<file path="config.mk">
export PLATFORM = ihp-sg13g2
export DESIGN_NAME = rotate_arbiter
export DESIGN_NICKNAME = d
export VERILOG_FILES = /design/src/rtl/rotate_arbiter.sv
export SDC_FILE = /design/constraint.sdc
export NUM_CORES = 1
export LEC_CHECK = 0
export ABC_AREA = 1
export BUFFER_PORTS_ARGS = -buffer_cell sg13g2_buf_2
export CORE_AREA = 20 20 83 86
export CTS_CLUSTER_SIZE = 7
export DETAILED_ROUTE_END_ITERATION = 6
export DIE_AREA = 0 0 103 106
export HOLD_SLACK_MARGIN = 0.12
export SKIP_CTS_REPAIR_TIMING = 1
export SLEW_MARGIN = 20
export SYNTH_ARGS = -nofsm -noshare
export SYNTH_HDL_FRONTEND = slang
export SYNTH_SLANG_ARGS = --single-unit
</file>
<file path="constraint.sdc">
create_clock -name clk -period 3.05 [get_ports clk]
set_input_delay 0.305 -clock clk [delete_from_list [all_inputs] [get_ports clk]]
set_output_delay 0.305 -clock clk [all_outputs]
set_load 0.02 [all_outputs]
</file>
<file path="src/rtl/rotate_arbiter.sv">
// Round-robin arbiter sharing one 4-bit mux rotator between two requesters,
// with a single registered valid/ready result stage.

module rotate_rot4 (
  input  logic [3:0] data,
  input  logic       dir,
  input  logic [1:0] amt,
  output logic [3:0] rot
);
  // Right by k: rot[j] = data[j+k]; left by k: rot[j] = data[j-k]; right 3 == left 1.
  always_comb begin
    rot = data;
    case (amt)
      2'd0: rot = data;
      2'd1: rot = dir ? {data[0], data[3:1]} : {data[2:0], data[3]};
      2'd2: rot = {data[1:0], data[3:2]};
      2'd3: rot = dir ? {data[2:0], data[3]} : {data[0], data[3:1]};
      default: rot = data;
    endcase
  end
endmodule

module rotate_arbiter (
  input  logic       clk,
  input  logic       rst_n,
  input  logic [1:0] req_valid,
  output logic [1:0] req_ready,
  input  logic [3:0] req0_data,
  input  logic [3:0] req1_data,
  input  logic       req0_dir,
  input  logic       req1_dir,
  input  logic [1:0] req0_amt,
  input  logic [1:0] req1_amt,
  output logic       out_valid,
  input  logic       out_ready,
  output logic [3:0] out_data,
  output logic       out_id
);
  typedef enum logic {EMPTY = 1'b0, FULL = 1'b1} state_t;

  state_t          state;
  logic            last_id;
  logic [1:0]      grant;
  logic            can_accept;
  logic            xfer;
  logic            sel;
  logic [1:0][3:0] req_data;
  logic [1:0]      req_dir;
  logic [1:0][1:0] req_amt;
  logic [3:0]      rot;

  assign req_data = {req1_data, req0_data};
  assign req_dir  = {req1_dir, req0_dir};
  assign req_amt  = {req1_amt, req0_amt};

  // On a tie the requester that was not served last wins.
  assign grant[0] = req_valid[0] && (!req_valid[1] || last_id);
  assign grant[1] = req_valid[1] && (!req_valid[0] || !last_id);

  assign out_valid  = (state == FULL);
  assign can_accept = !out_valid || out_ready;
  assign req_ready  = (rst_n && can_accept) ? grant : 2'b00;
  assign xfer       = |(req_valid & req_ready);
  assign sel        = req_ready[1];

  rotate_rot4 u_rot (
    .data (req_data[sel]),
    .dir  (req_dir[sel]),
    .amt  (req_amt[sel]),
    .rot  (rot)
  );

  always_ff @(posedge clk) begin
    if (!rst_n) begin
      state    <= EMPTY;
      out_data <= 4'b0000;
      out_id   <= 1'b0;
      last_id  <= 1'b1;
    end else begin
      case (state)
        EMPTY: if (xfer) state <= FULL;
        FULL:  if (out_ready && !xfer) state <= EMPTY;
        default: state <= EMPTY;
      endcase
      if (xfer) begin
        out_data <= rot;
        out_id   <= sel;
        last_id  <= sel;
      end
    end
  end
endmodule
</file>
<file path="ihp-sg13g2_excerpts/config.mk">
# From ihp-sg13g2/config.mk (excerpt)
# The design's config.mk overrides what is set with ?=.
export DONT_USE_CELLS += \
sg13g2_lgcp_1 \
sg13g2_sighold \
sg13g2_slgcp_1 \
sg13g2_dfrbp_2
export MIN_ROUTING_LAYER    ?= Metal2
export MAX_ROUTING_LAYER    ?= Metal5
</file>
<file path="ihp-sg13g2_excerpts/tech.lef">
# From ihp-sg13g2/lef/sg13g2_tech.lef (excerpt)
LAYER Metal1
  TYPE ROUTING ;
  DIRECTION HORIZONTAL ;
  PITCH 0.42 ;
  WIDTH 0.16 ;
END Metal1
LAYER Metal2
  TYPE ROUTING ;
  DIRECTION VERTICAL ;
  PITCH 0.48 ;
  WIDTH 0.20 ;
END Metal2
LAYER Metal3
  TYPE ROUTING ;
  DIRECTION HORIZONTAL ;
  PITCH 0.42 ;
  WIDTH 0.20 ;
END Metal3
LAYER Metal4
  TYPE ROUTING ;
  DIRECTION VERTICAL ;
  PITCH 0.48 ;
  WIDTH 0.20 ;
END Metal4
LAYER Metal5
  TYPE ROUTING ;
  DIRECTION HORIZONTAL ;
  PITCH 0.42 ;
  WIDTH 0.20 ;
END Metal5
# From ihp-sg13g2/lef/sg13g2_stdcell.lef (excerpt)
SITE CoreSite
  CLASS CORE ;
  SIZE 0.48 BY 3.78 ;
END CoreSite
</file>
<file path="ihp-sg13g2_excerpts/setRC.tcl">
# From ihp-sg13g2/setRC.tcl (excerpt)
# Resistance in kohm and capacitance in pF, per um of wire. Final timing uses extracted values instead.
set_layer_rc -layer Metal2 -resistance 2.53519E-03 -capacitance 1.69121E-04
set_layer_rc -layer Metal3 -resistance 1.54329E-03 -capacitance 1.82832E-04
set_layer_rc -layer Metal4 -resistance 6.31424E-04 -capacitance 1.66454E-04
set_layer_rc -layer Metal5 -resistance 6.84051E-04 -capacitance 8.57431E-05
set_wire_rc -signal -resistance 2.07259E-03 -capacitance 1.73072E-04
set_wire_rc -clock -resistance 2.48603E-03 -capacitance 1.44812E-04
</file>
<file path="ihp-sg13g2_excerpts/cells.lib">
/* An excerpt, not the whole library; the values are those that the flow read. It holds, for a
   selection of cell families, the type with the most instances after synthesis of the first run. It
   also covers part of the worst setup path after layout of the first run. Delay tables are given
   for some arcs of that path, cut to the rows and columns near its slews and loads. Where several
   tables fit an arc's edges, the slowest sets its delay; tables that set no delay on this path are
   left out. The other tables are samples, cut to their first index points. Other cells, attributes
   and tables are omitted. */
/* ihp-sg13g2/lib/sg13g2_stdcell_typ_1p20V_25C.lib */
library (sg13g2_stdcell_typ_1p20V_25C) {
  delay_model : table_lookup;
  capacitive_load_unit (1,pf);
  leakage_power_unit : "1pW";
  time_unit : "1ns";
  voltage_unit : "1V";
  nom_temperature : 25;
  nom_voltage : 1.2;
  operating_conditions (sg13g2_stdcell_typ_1p20V_25C) {
    process : 1;
    temperature : 25;
    voltage : 1.2;
  }
  lu_table_template (TIMING_DELAY_7x7ds1) {
    variable_1 : input_net_transition;
    variable_2 : total_output_net_capacitance;
  }
  power_lut_template (passive_POWER_7x1ds1) {
    variable_1 : input_transition_time;
  }
  cell (sg13g2_a21oi_1) {
    area : 9.072;
    cell_leakage_power : 114.477;
    pin (Y) {
      direction : "output";
      function : "!((A1*A2)+B1)";
    }
    pin (A1) {
      direction : "input";
      capacitance : 0.00301392;
      rise_capacitance : 0.00298592;
      fall_capacitance : 0.00304192;
    }
    pin (A2) {
      direction : "input";
      capacitance : 0.00304949;
      rise_capacitance : 0.00309582;
      fall_capacitance : 0.00300316;
    }
    pin (B1) {
      direction : "input";
      capacitance : 0.00287829;
      rise_capacitance : 0.0029488;
      fall_capacitance : 0.00280779;
    }
  }
  cell (sg13g2_a21oi_2) {
    area : 14.5152;
    pin (Y) {
      direction : "output";
      function : "!((A1*A2)+B1)";
      timing () {
        related_pin : "B1";
        timing_sense : negative_unate;
        timing_type : combinational;
        when : "(A1 * !A2)";
        cell_rise (TIMING_DELAY_7x7ds1) {
          index_1 ("0.0186, 0.0966");
          index_2 ("0.001, 0.0468");
          values ( \
            "0.0401992, 0.177198", \
            "0.0660543, 0.212434" \
          );
        }
      }
    }
    pin (A1) {
      direction : "input";
      capacitance : 0.00581304;
      rise_capacitance : 0.00575811;
      fall_capacitance : 0.00586796;
    }
    pin (A2) {
      direction : "input";
      capacitance : 0.00608028;
      rise_capacitance : 0.00617136;
      fall_capacitance : 0.0059892;
    }
    pin (B1) {
      direction : "input";
      capacitance : 0.00564011;
      rise_capacitance : 0.00578165;
      fall_capacitance : 0.00549856;
    }
  }
  cell (sg13g2_buf_1) {
    area : 7.2576;
    pin (X) {
      direction : "output";
      function : "A";
      timing () {
        related_pin : "A";
        timing_sense : positive_unate;
        timing_type : combinational;
        cell_fall (TIMING_DELAY_7x7ds1) {
          index_1 ("0.0186, 0.0966, 0.174");
          index_2 ("0.001, 0.0234, 0.039, 0.0648");
          values ( \
            "0.0526983, 0.107891, 0.142774, 0.200168", \
            "0.0854813, 0.142136, 0.177085, 0.234525", \
            "0.105421, 0.163464, 0.198522, 0.256115" \
          );
        }
      }
    }
    pin (A) {
      direction : "input";
      capacitance : 0.00226339;
      rise_capacitance : 0.00229273;
      fall_capacitance : 0.00223405;
    }
  }
  cell (sg13g2_dfrbpq_1) {
    area : 48.9888;
    cell_leakage_power : 510.516;
    pin (Q) {
      direction : "output";
      function : "IQ";
    }
    pin (CLK) {
      direction : "input";
      capacitance : 0.00276968;
      rise_capacitance : 0.00296935;
      fall_capacitance : 0.00253673;
      internal_power () {
        rise_power (passive_POWER_7x1ds1) {
          index_1 ("0.0186, 0.0966, 0.174");
          values ( \
            "0.0110468, 0.0106605, 0.0106869" \
          );
        }
      }
    }
    pin (D) {
      direction : "input";
      capacitance : 0.00141962;
      rise_capacitance : 0.00140953;
      fall_capacitance : 0.00142972;
    }
    pin (RESET_B) {
      direction : "input";
      capacitance : 0.00508666;
      rise_capacitance : 0.00509659;
      fall_capacitance : 0.00507838;
    }
    ff (IQ,IQN) {
      clear : "RESET_B'";
      clocked_on : "CLK";
      next_state : "D";
    }
  }
  cell (sg13g2_inv_1) {
    area : 5.4432;
    cell_leakage_power : 63.0032;
    pin (Y) {
      direction : "output";
      function : "!(A)";
    }
    pin (A) {
      direction : "input";
      capacitance : 0.00286745;
      rise_capacitance : 0.0029192;
      fall_capacitance : 0.00281571;
    }
  }
  cell (sg13g2_nand2_1) {
    area : 7.2576;
    cell_leakage_power : 81.2456;
    pin (Y) {
      direction : "output";
      function : "!(A*B)";
      timing () {
        related_pin : "A";
        timing_sense : negative_unate;
        timing_type : combinational;
        cell_rise (TIMING_DELAY_7x7ds1) {
          index_1 ("0.0186, 0.0966, 0.174, 0.3294");
          index_2 ("0.001, 0.0234");
          values ( \
            "0.022718, 0.0868603", \
            "0.0437056, 0.129513", \
            "0.0541793, 0.163308", \
            "0.0673349, 0.215685" \
          );
        }
      }
    }
    pin (A) {
      direction : "input";
      capacitance : 0.00288593;
      rise_capacitance : 0.00292764;
      fall_capacitance : 0.00284422;
    }
    pin (B) {
      direction : "input";
      capacitance : 0.00297812;
      rise_capacitance : 0.00309603;
      fall_capacitance : 0.0028602;
    }
  }
  cell (sg13g2_nor2_1) {
    area : 7.2576;
    cell_leakage_power : 82.9235;
    pin (Y) {
      direction : "output";
      function : "!(A+B)";
    }
    pin (A) {
      direction : "input";
      capacitance : 0.00304068;
      rise_capacitance : 0.00301218;
      fall_capacitance : 0.00306918;
    }
    pin (B) {
      direction : "input";
      capacitance : 0.00291906;
      rise_capacitance : 0.00299277;
      fall_capacitance : 0.00284534;
    }
  }
  cell (sg13g2_nor2b_1) {
    area : 9.072;
    pin (Y) {
      direction : "output";
      function : "!(A+!B_N)";
      timing () {
        related_pin : "A";
        timing_sense : negative_unate;
        timing_type : combinational;
        cell_rise (TIMING_DELAY_7x7ds1) {
          index_1 ("0.0186, 0.0966");
          index_2 ("0.001, 0.0234");
          values ( \
            "0.035322, 0.168088", \
            "0.0582541, 0.20336" \
          );
        }
      }
    }
    pin (A) {
      direction : "input";
      capacitance : 0.00292348;
      rise_capacitance : 0.00299738;
      fall_capacitance : 0.00284958;
    }
    pin (B_N) {
      direction : "input";
      capacitance : 0.00226593;
      rise_capacitance : 0.00229613;
      fall_capacitance : 0.00223574;
    }
  }
}
</file>
The excerpt's cells in the synthesized netlist of the first run
Instances and area
  nand2_1: count 38, area 275.8 µm²
  inv_1: count 18, area 98.0 µm²
  dfrbpq_1: count 7, area 342.9 µm²
  a21oi_1: count 5, area 45.4 µm²
  nor2_1: count 5, area 36.3 µm²
  nor2b_1: count 4, area 36.3 µm²
  a21oi_2: count 3, area 43.5 µm²
  buf_1: count 1, area 7.3 µm²
  other types (11): count 46, area 439.1 µm²
  total: count 127, area 1324.5 µm²

Cell delays on the worst setup path of the routed design of the first run
Loads are pin plus wire capacitance. Wire resistance can move a delay away from a plain table lookup.
Launch
  path kind: in2reg
  arrival at the input port: 0.3050 ns
Arcs
  buf_2: pins A -> X, edges rise -> rise, wire delay to the input 0.0001 ns, input transition 0.0002 ns, fanout 3, load 0.0140 pF, arc delay 0.0671 ns
  inv_2: pins A -> Y, edges rise -> fall, wire delay to the input 0.0001 ns, input transition 0.0383 ns, fanout 6, load 0.0252 pF, arc delay 0.0539 ns
  a21oi_2: pins B1 -> Y, edges fall -> rise, wire delay to the input 0.0002 ns, input transition 0.0470 ns, fanout 8, load 0.0361 pF, arc delay 0.1568 ns
  nand2_2: pins A -> Y, edges rise -> fall, wire delay to the input 0.0006 ns, input transition 0.1711 ns, fanout 4, load 0.0176 pF, arc delay 0.1123 ns
  buf_1: pins A -> X, edges fall -> fall, wire delay to the input 0.0002 ns, input transition 0.0858 ns, fanout 8, load 0.0330 pF, arc delay 0.1587 ns
  buf_1: pins A -> X, edges fall -> fall, wire delay to the input 0.0003 ns, input transition 0.1079 ns, fanout 6, load 0.0223 pF, arc delay 0.1422 ns
  nand2b_1: pins B -> Y, edges fall -> rise, wire delay to the input 0.0002 ns, input transition 0.0781 ns, fanout 1, load 0.0038 pF, arc delay 0.0556 ns
  nand2_1: pins A -> Y, edges rise -> fall, wire delay to the input 0.0000 ns, input transition 0.0410 ns, fanout 4, load 0.0156 pF, arc delay 0.1013 ns
  nand2_1: pins A -> Y, edges fall -> rise, wire delay to the input 0.0002 ns, input transition 0.0999 ns, fanout 2, load 0.0084 pF, arc delay 0.0728 ns
  nand3_1: pins B -> Y, edges rise -> fall, wire delay to the input 0.0001 ns, input transition 0.0569 ns, fanout 1, load 0.0046 pF, arc delay 0.0882 ns
  nand2_1: pins A -> Y, edges fall -> rise, wire delay to the input 0.0000 ns, input transition 0.0715 ns, fanout 1, load 0.0046 pF, arc delay 0.0495 ns
  nor2_1: pins B -> Y, edges rise -> fall, wire delay to the input 0.0000 ns, input transition 0.0396 ns, fanout 1, load 0.0052 pF, arc delay 0.0386 ns
  nor2b_1: pins A -> Y, edges fall -> rise, wire delay to the input 0.0001 ns, input transition 0.0326 ns, fanout 1, load 0.0047 pF, arc delay 0.0619 ns
End of the path
  arrival time: 1.4659 ns
  data required time: 3.0769 ns
  setup slack: 1.6110 ns

==> flow_summary.yaml, run 1 <==
clock_tree:
  cts_made_buffers: 3
  worst_skew_pair.late_latency_ps: 150
  clock-root-buffer: "sg13g2_buf_2"
  cts_tree: "built"
  clock_tree_sinks: 7
  max_root_sink_buffers: 2
  cts.clk_slew.worst_paths_ps: 50
  h-tree-depth: 1
detailed_routing:
  remaining_drc_errors: 0
  detail-route-antenna-nets: 0
  postRouteWirelength_mm: 2.93
  drt_iter0_markers: 49
  route.vias.total: 874
  avgViaCountPerCell: 5.30
  detailedRoute.firstPassIterationCount: 4
  wl_per_cell_um: 17.8
setup_path:
  worst_setup_path_startpoint: "rst_n"
  worst-setup-path-type: "in -> reg"
  start_kind: "input port"
  reg2reg_setup_slack_ps: 1670
  timing.critical_path.max_delay_family: "simple AND/OR/NAND/NOR gates"
  setup.worst_path.end: "out_data[1]"
  path_cells: "buf_2 -> inv_2 -> a21oi_2 -> nand2_2 -> buf_1 -> buf_1 -> nand2b_1 -> nand2_1 -> nand2_1 -> nand3_1 -> nand2_1 -> nor2_1 -> nor2b_1"
  end_kind: "flop"
  cp_max_fo: 8
  cp.required_ps: 3080
  worst_r2r_endpoint: "out_data[1]"
  worst-r2r-cell-count: 11
  cpMostUsedCell: "sg13g2_nand2_1"
  worst_path_cell_with_the_longest_stage_delay: "sg13g2_a21oi_2"
  largest_stage_delay_on_the_critical_path_ps: 160
  worst-path-stages: 13
  worstPathBufferInverterCount: 4
  crit-reg2reg-launch: "out_valid"
  crit_arrival_ps: 1470
timing:
  worst_clock_skew_ps: 3.53
  finalCriticalPeriod_ps: 1440
  report.final.setup_viol: 0
  setup_repair_after_global_routing_missed_its_margin: "no"
  finalCritPeriodShare_pct: 47.2
  hold_slack_ps: 313
  clock.fmax_mhz: 695
  hold_viol_final: 0
  worst_pin_slew_ps: 211
  timing.slew.headroom_pct: 91.6
  final_max_slew_viol_count: 0
  max_fanout_violation_count: 0
  setup_total_negative_slack_ps: 0
floorplanning:
  die_width_um: 103
  number_of_rows_in_the_core_area: 16
  core-area_um2: 3770
  tapcell.inserted: 0
  initial_util_pct: 35.1
  die_h_um: 106
  design.die.area_um2: 10900
  io_pins: 27
cells_and_area:
  final_net_count: 185
  syn2layout_area_growth_pct: 24.0
  fin_util_pct: 43.5
  drive_gt1_share_pct: 23.0
  fillers: 258
  multiInputGateArea_um2: 838
  antenna-diode-count: 0
  layout.area.seq_um2: 343
power_and_ir_drop:
  cellPowerDensity_nw_per_um2: 154
  leakagePower_nw: 137
  vdd_drop_max_uv: 402
  p_total_w: 0.000253
placed_design:
  dp_hpwl_mm: 2.58
  globalplace.congestion: 0.515
  place.port_buffers: 26
logic_synthesis:
  synthCells: 127
  seq_area_frac_synth_pct: 25.9
  syn_area_um2: 1320
  ys.warnings.count: 1
  synth.avg_cell_area_um2: 10.4
  netlist-cell-type-count: 19
  synth.ff_latch_count: 7
grt:
  antenna_found_initial: 0
  first_pass_grt_wire_length_mm: 5.09
  grt.total_usage_pct: 4.18
  globalRouteOverflowTotal: 0
  grt_pass1_vias: 901
  grt_max_degree: 9
min_path:
  hp-class: "reg -> reg"
status:
  result_of_the_run: "finished, final reports clean"
job:
  max-cap-violations: 0
Yosys cell counts (all sizes together):
master,n,area [um2]
nand2,40,298
nand3,32,290
inv,19,105
a21oi,8,88.9
dfrbpq,7,343
nor2,7,58.1
nor2b,4,36.3
buf,3,30.8
nand2b,3,32.7
nand3b,2,25.4
o21ai,1,9.07
tiehi,1,7.26
state kept, by name, summed over array words and instances (netlist names):
register / cells
out_valid: 1
out_data: 4
last_id: 1
out_id: 1
metal layers:
metal	global-route usage [%]	up-vias	wire (um)
Metal1	-	476	-
Metal4	0	0	71
Metal3	5.73	25	1270
Metal2	12.0	373	1590
Metal5	0	-	0
cell usage in the layout, fill, tap and decap left out:
| master | Yosys | final |
|---|---|---|
| sg13g2_inv_2 | 1 | 1 |
| sg13g2_o21ai_1 | 1 | 1 |
| sg13g2_nand2_2 | 2 | 2 |
| sg13g2_nand2b_1 | 2 | 2 |
| sg13g2_nand3b_1 | 2 | 2 |
| sg13g2_nand3_1 | 32 | 32 |
| sg13g2_nor2b_1 | 4 | 4 |
| sg13g2_buf_1 | 1 | 5 |
| sg13g2_inv_1 | 18 | 19 |
| sg13g2_nand2_1 | 38 | 38 |
| sg13g2_nor2_1 | 5 | 5 |
| sg13g2_dfrbpq_1 | 7 | 7 |
| sg13g2_buf_2 | 1 | 29 |
| sg13g2_a21oi_2 | 3 | 3 |
| sg13g2_nor2_2 | 2 | 2 |
| sg13g2_nand2b_2 | 1 | 1 |
| sg13g2_tiehi | 1 | 7 |
| sg13g2_a21oi_1 | 5 | 5 |
layout make-up:
type	count	share of cell area, %
Inverter	19	6.41
Clock buffer	3	1.66
Timing Repair Buffer	31	16.6
Clock inverter	1	0.331
Sequential cell	7	20.9
Tie cell	7	3.09
Multi-Input combinational cell	97	51.0
logic make-up after synthesis:
kind of cell,count (synthesis),share of synthesized area (%)
buffers and inverters,22,10.3
AOI/OAI and AO/OA,9,7.40
other,1,0.548
and+or+nand+nor,88,55.9
DFF,7,25.9
worst register-to-register path: stages (launching register included):
cell,delay [ps]
sg13g2_dfrbpq_1,200
sg13g2_a21oi_2,170
sg13g2_nand2_2,110
sg13g2_buf_1,160
sg13g2_buf_1,140
sg13g2_nand2b_1,60
sg13g2_nand2_1,100
sg13g2_nand2_1,70
sg13g2_nand3_1,90
sg13g2_nand2_1,50
sg13g2_nor2_1,40
sg13g2_nor2b_1,60
per-stage QoR:
stage | instance area, um2 | std cells | setup slack [ps]
CTS | 1640 | 165 | 1600
global route | 1640 | 165 | 1430
detailed placement | 1610 | 161 | 1450
finish | 1640 | 165 | 1610
global placement | 1610 | 161 | 1540
floorplan | 1370 | 133 | 1880
power by group:
group | total, W | internal (W) | switching, W
clock | 0.0000416 | 0.0000204 | 0.0000211
combinational | 0.0000749 | 0.0000295 | 0.0000453
sequential | 0.000136 | 0.000133 | 0.00000294
worst min path at each step:
stage | startpoint | endpoint | slack [ps] | depth (start not counted)
2_1_floorplan | last_id | last_id | 310 | 2
3_3_place_gp | out_id | out_id | 300 | 2
3_5_place_dp | out_id | out_id | 300 | 2
4_1_cts | rst_n | last_id | 320 | 2
5_1_grt | rst_n | last_id | 310 | 2
6_report | out_id | out_id | 310 | 2
Power figures use the tool's default switching activity.
==> run 2, diff against run 1 <==
--- a/config.mk
+++ b/config.mk
@@ -5,7 +5,7 @@
 export SDC_FILE = /design/constraint.sdc
 export NUM_CORES = 1
 export LEC_CHECK = 0
-export ABC_AREA = 1
+export ABC_AREA = 0
 export BUFFER_PORTS_ARGS = -buffer_cell sg13g2_buf_2
 export CORE_AREA = 20 20 83 86
 export CTS_CLUSTER_SIZE = 7
==> constraint.sdc (replaced) <==
create_clock -name clk -period 1.5 [get_ports clk]
set_input_delay 0.15 -clock clk [delete_from_list [all_inputs] [get_ports clk]]
set_output_delay 0.15 -clock clk [all_outputs]
set_load 0.02 [all_outputs]
==> run 2 against run 1 <==
  * Global-route usage is 1.1 points lower
  * Clock skew is 2.1 ps lower
  * Core utilization is 3.7 points lower
  * Total power is 97% higher
  * Die area stayed put
  * Cell area is 8.6% lower
  * Combinational power is 91% higher
  * Sequential share of layout area is 2.0 points higher
  * Synthesized area is 4.0% lower
  * Flip-flop and latch count stayed put
  * Non-clock buffer count is 3 lower
  * Critical path depth is 7 lower
==> flow_summary.yaml, run 2 <==
setup_path:
  path_cells: "nand2_1 -> and4_1 -> buf_1 -> nor3_1 -> a21oi_1 -> a21oi_1"
  end_kind: "flop"
  cp.required_ps: 1510
  crit-reg2reg-launch: "last_id"
  worst_path_cell_with_the_longest_stage_delay: "sg13g2_and4_1"
  reg2reg_setup_slack_ps: 470
  cpMostUsedCell: "sg13g2_a21oi_1"
  worst_r2r_endpoint: "out_data[0]"
  crit_arrival_ps: 1050
  start_kind: "flop"
  worst-setup-path-type: "reg -> reg"
  largest_stage_delay_on_the_critical_path_ps: 220
  cp_max_fo: 7
  worst-r2r-cell-count: 6
clock_tree:
  max_root_sink_buffers: 2
  cts.clk_slew.worst_paths_ps: 40
  h-tree-depth: 1
  worst_skew_pair.late_latency_ps: 140
  clock_tree_sinks: 7
  cts_tree: "built"
  clock-root-buffer: "sg13g2_buf_2"
  cts_made_buffers: 3
power_and_ir_drop:
  leakagePower_nw: 146
  p_total_w: 0.000498
  cellPowerDensity_nw_per_um2: 332
  vdd_drop_max_uv: 2240
grt:
  grt_max_degree: 9
  first_pass_grt_wire_length_mm: 3.72
  grt.total_usage_pct: 3.11
  globalRouteOverflowTotal: 0
  antenna_found_initial: 0
  grt_pass1_vias: 609
cells_and_area:
  syn2layout_area_growth_pct: 18.0
  final_common_cell: "sg13g2_buf_2"
  largest_reg_flops: 4
  fillers: 262
  antenna-diode-count: 0
  final_net_count: 130
  register_bank_with_the_most_flops: "out_data"
  drive_gt1_share_pct: 36.4
  layout.area.seq_um2: 343
  multiInputGateArea_um2: 813
  final_cell_mix: "29 x sg13g2_buf_2, 16 x sg13g2_mux2_1"
  post-route-cell-area_um2: 1500
floorplanning:
  io_pins: 27
  die_h_um: 106
  core-area_um2: 3770
  design.die.area_um2: 10900
  initial_util_pct: 33.7
  tapcell.inserted: 0
  number_of_rows_in_the_core_area: 16
  die_width_um: 103
timing:
  report.final.setup_viol: 0
  worst_pin_slew_ps: 303
  max_fanout_violation_count: 0
  finalCritPeriodShare_pct: 68.9
  finalCriticalPeriod_ps: 1030
  setup_total_negative_slack_ps: 0
  setup_repair_after_global_routing_missed_its_margin: "no"
  worst_clock_skew_ps: 1.40
  hold_viol_final: 0
  timing.slew.headroom_pct: 87.9
  final_max_slew_viol_count: 0
  clock.fmax_mhz: 967
logic_synthesis:
  synthTopCellsByArea: "sg13g2_dfrbpq_1 27%, sg13g2_mux2_1 23%, sg13g2_mux2_2 6.3%"
  ys.warnings.count: 1
  syn_area_um2: 1270
  synth.ff_latch_count: 7
  synthCells: 76
  post_synthesis_cell_type_with_the_largest_combined_area: "sg13g2_dfrbpq_1"
  ys.flop_type: "sg13g2_dfrbpq_1"
  synthDominantCellAreaShare_pct: 27.0
  netlist-cell-type-count: 23
  seq_area_frac_synth_pct: 27.0
  synth.avg_cell_area_um2: 16.7
  synth_most_common_cell: "sg13g2_mux2_1"
  top_cells_by_instance_count_after_synthesis: "16 x sg13g2_mux2_1, 7 x sg13g2_a21oi_1, 7 x sg13g2_dfrbpq_1, 7 x sg13g2_nor2_1, 6 x sg13g2_o21ai_1"
detailed_routing:
  detail_route.wirelength.metal2_mm: 1.39
  postRouteWirelength_mm: 2.41
  remaining_drc_errors: 0
  wl_metal3_um: 994
  detail-route-antenna-nets: 0
  detailedRoute.firstPassIterationCount: 4
  wl_per_cell_um: 21.9
  routed-wl-metal4_um: 24
  avgViaCountPerCell: 5.49
  route.vias.total: 604
  drt_iter0_markers: 30
placed_design:
  dp_hpwl_mm: 2.13
  dpl_cell_area_um2: 1470
  globalplace.congestion: 0.509
  place.port_buffers: 26
job:
  max-cap-violations: 0
min_path:
  hold_path_end: "last_id"
  timing.hold.worst.start: "rst_n"
  timing.hold.worst_path_depth: 2
  hp-class: "in -> reg"
status:
  result_of_the_run: "finished, final reports clean"
run 2: how the worst max path moves through the flow:
stage	start	slack, ps	cells after the start	endpoint
final	last_id	470	6	out_data[0]
after global routing	out_valid	400	6	out_data[0]
after CTS	out_valid	450	6	out_data[0]
after detailed placement	rst_n	350	7	out_data[0]
after global placement	rst_n	420	7	out_data[0]
after floorplan	req1_amt[1]	600	6	out_data[0]
run 2: cell type report:
cell class	count	share of cell area, %
multi-input cells	62	54.2
repair buffers	28	16.7
clock buffers	3	1.81
flip-flops and latches	7	22.9
inverters	2	0.726
tie cells	7	3.39
clock inverters	1	0.363
run 2: power by group:
| group | internal (W) | switching [W] |
|---|---|---|
| registers | 0.000267 | 0.00000555 |
| clock network | 0.0000414 | 0.0000402 |
| logic | 0.0000762 | 0.0000673 |
run 2: per-layer routing:
layer / vias to the layer above / GRT usage [%] / part of all wire, %
Metal1: 334 / - / -
Metal2: 262 / 8.60 / 58
Metal3: 8 / 4.48 / 41
Metal4: 0 / 0 / 1.0
Metal5: - / 0 / 0
run 2: kinds of logic after synthesis:
family | Yosys count | synth area share [%]
simple gates | 22 | 17.5
mux | 20 | 29.1
xor+xnor | 4 | 4.56
flops | 7 | 27.0
compound gates | 16 | 12.7
other cells | 1 | 0.571
buf+inv | 6 | 8.56
run 2: worst max-delay path, delay by kind of cell, from the launching register on:
family	cells	cell delay (ps)
AO/OA/AOI/OAI	2	150
flip-flops	1	210
buffers and inverters	1	200
AND/OR/NAND/NOR	3	340
run 2: per-stage QoR:
step	hold WS, ps	setup WS (ps)	utilization, %	std cells
6_report	164	466	39.8	110
2_1_floorplan	293	602	-	82
3_5_place_dp	306	346	38.9	106
3_3_place_gp	310	416	38.9	106
5_1_grt	165	399	39.8	110
4_1_cts	158	453	39.8	110
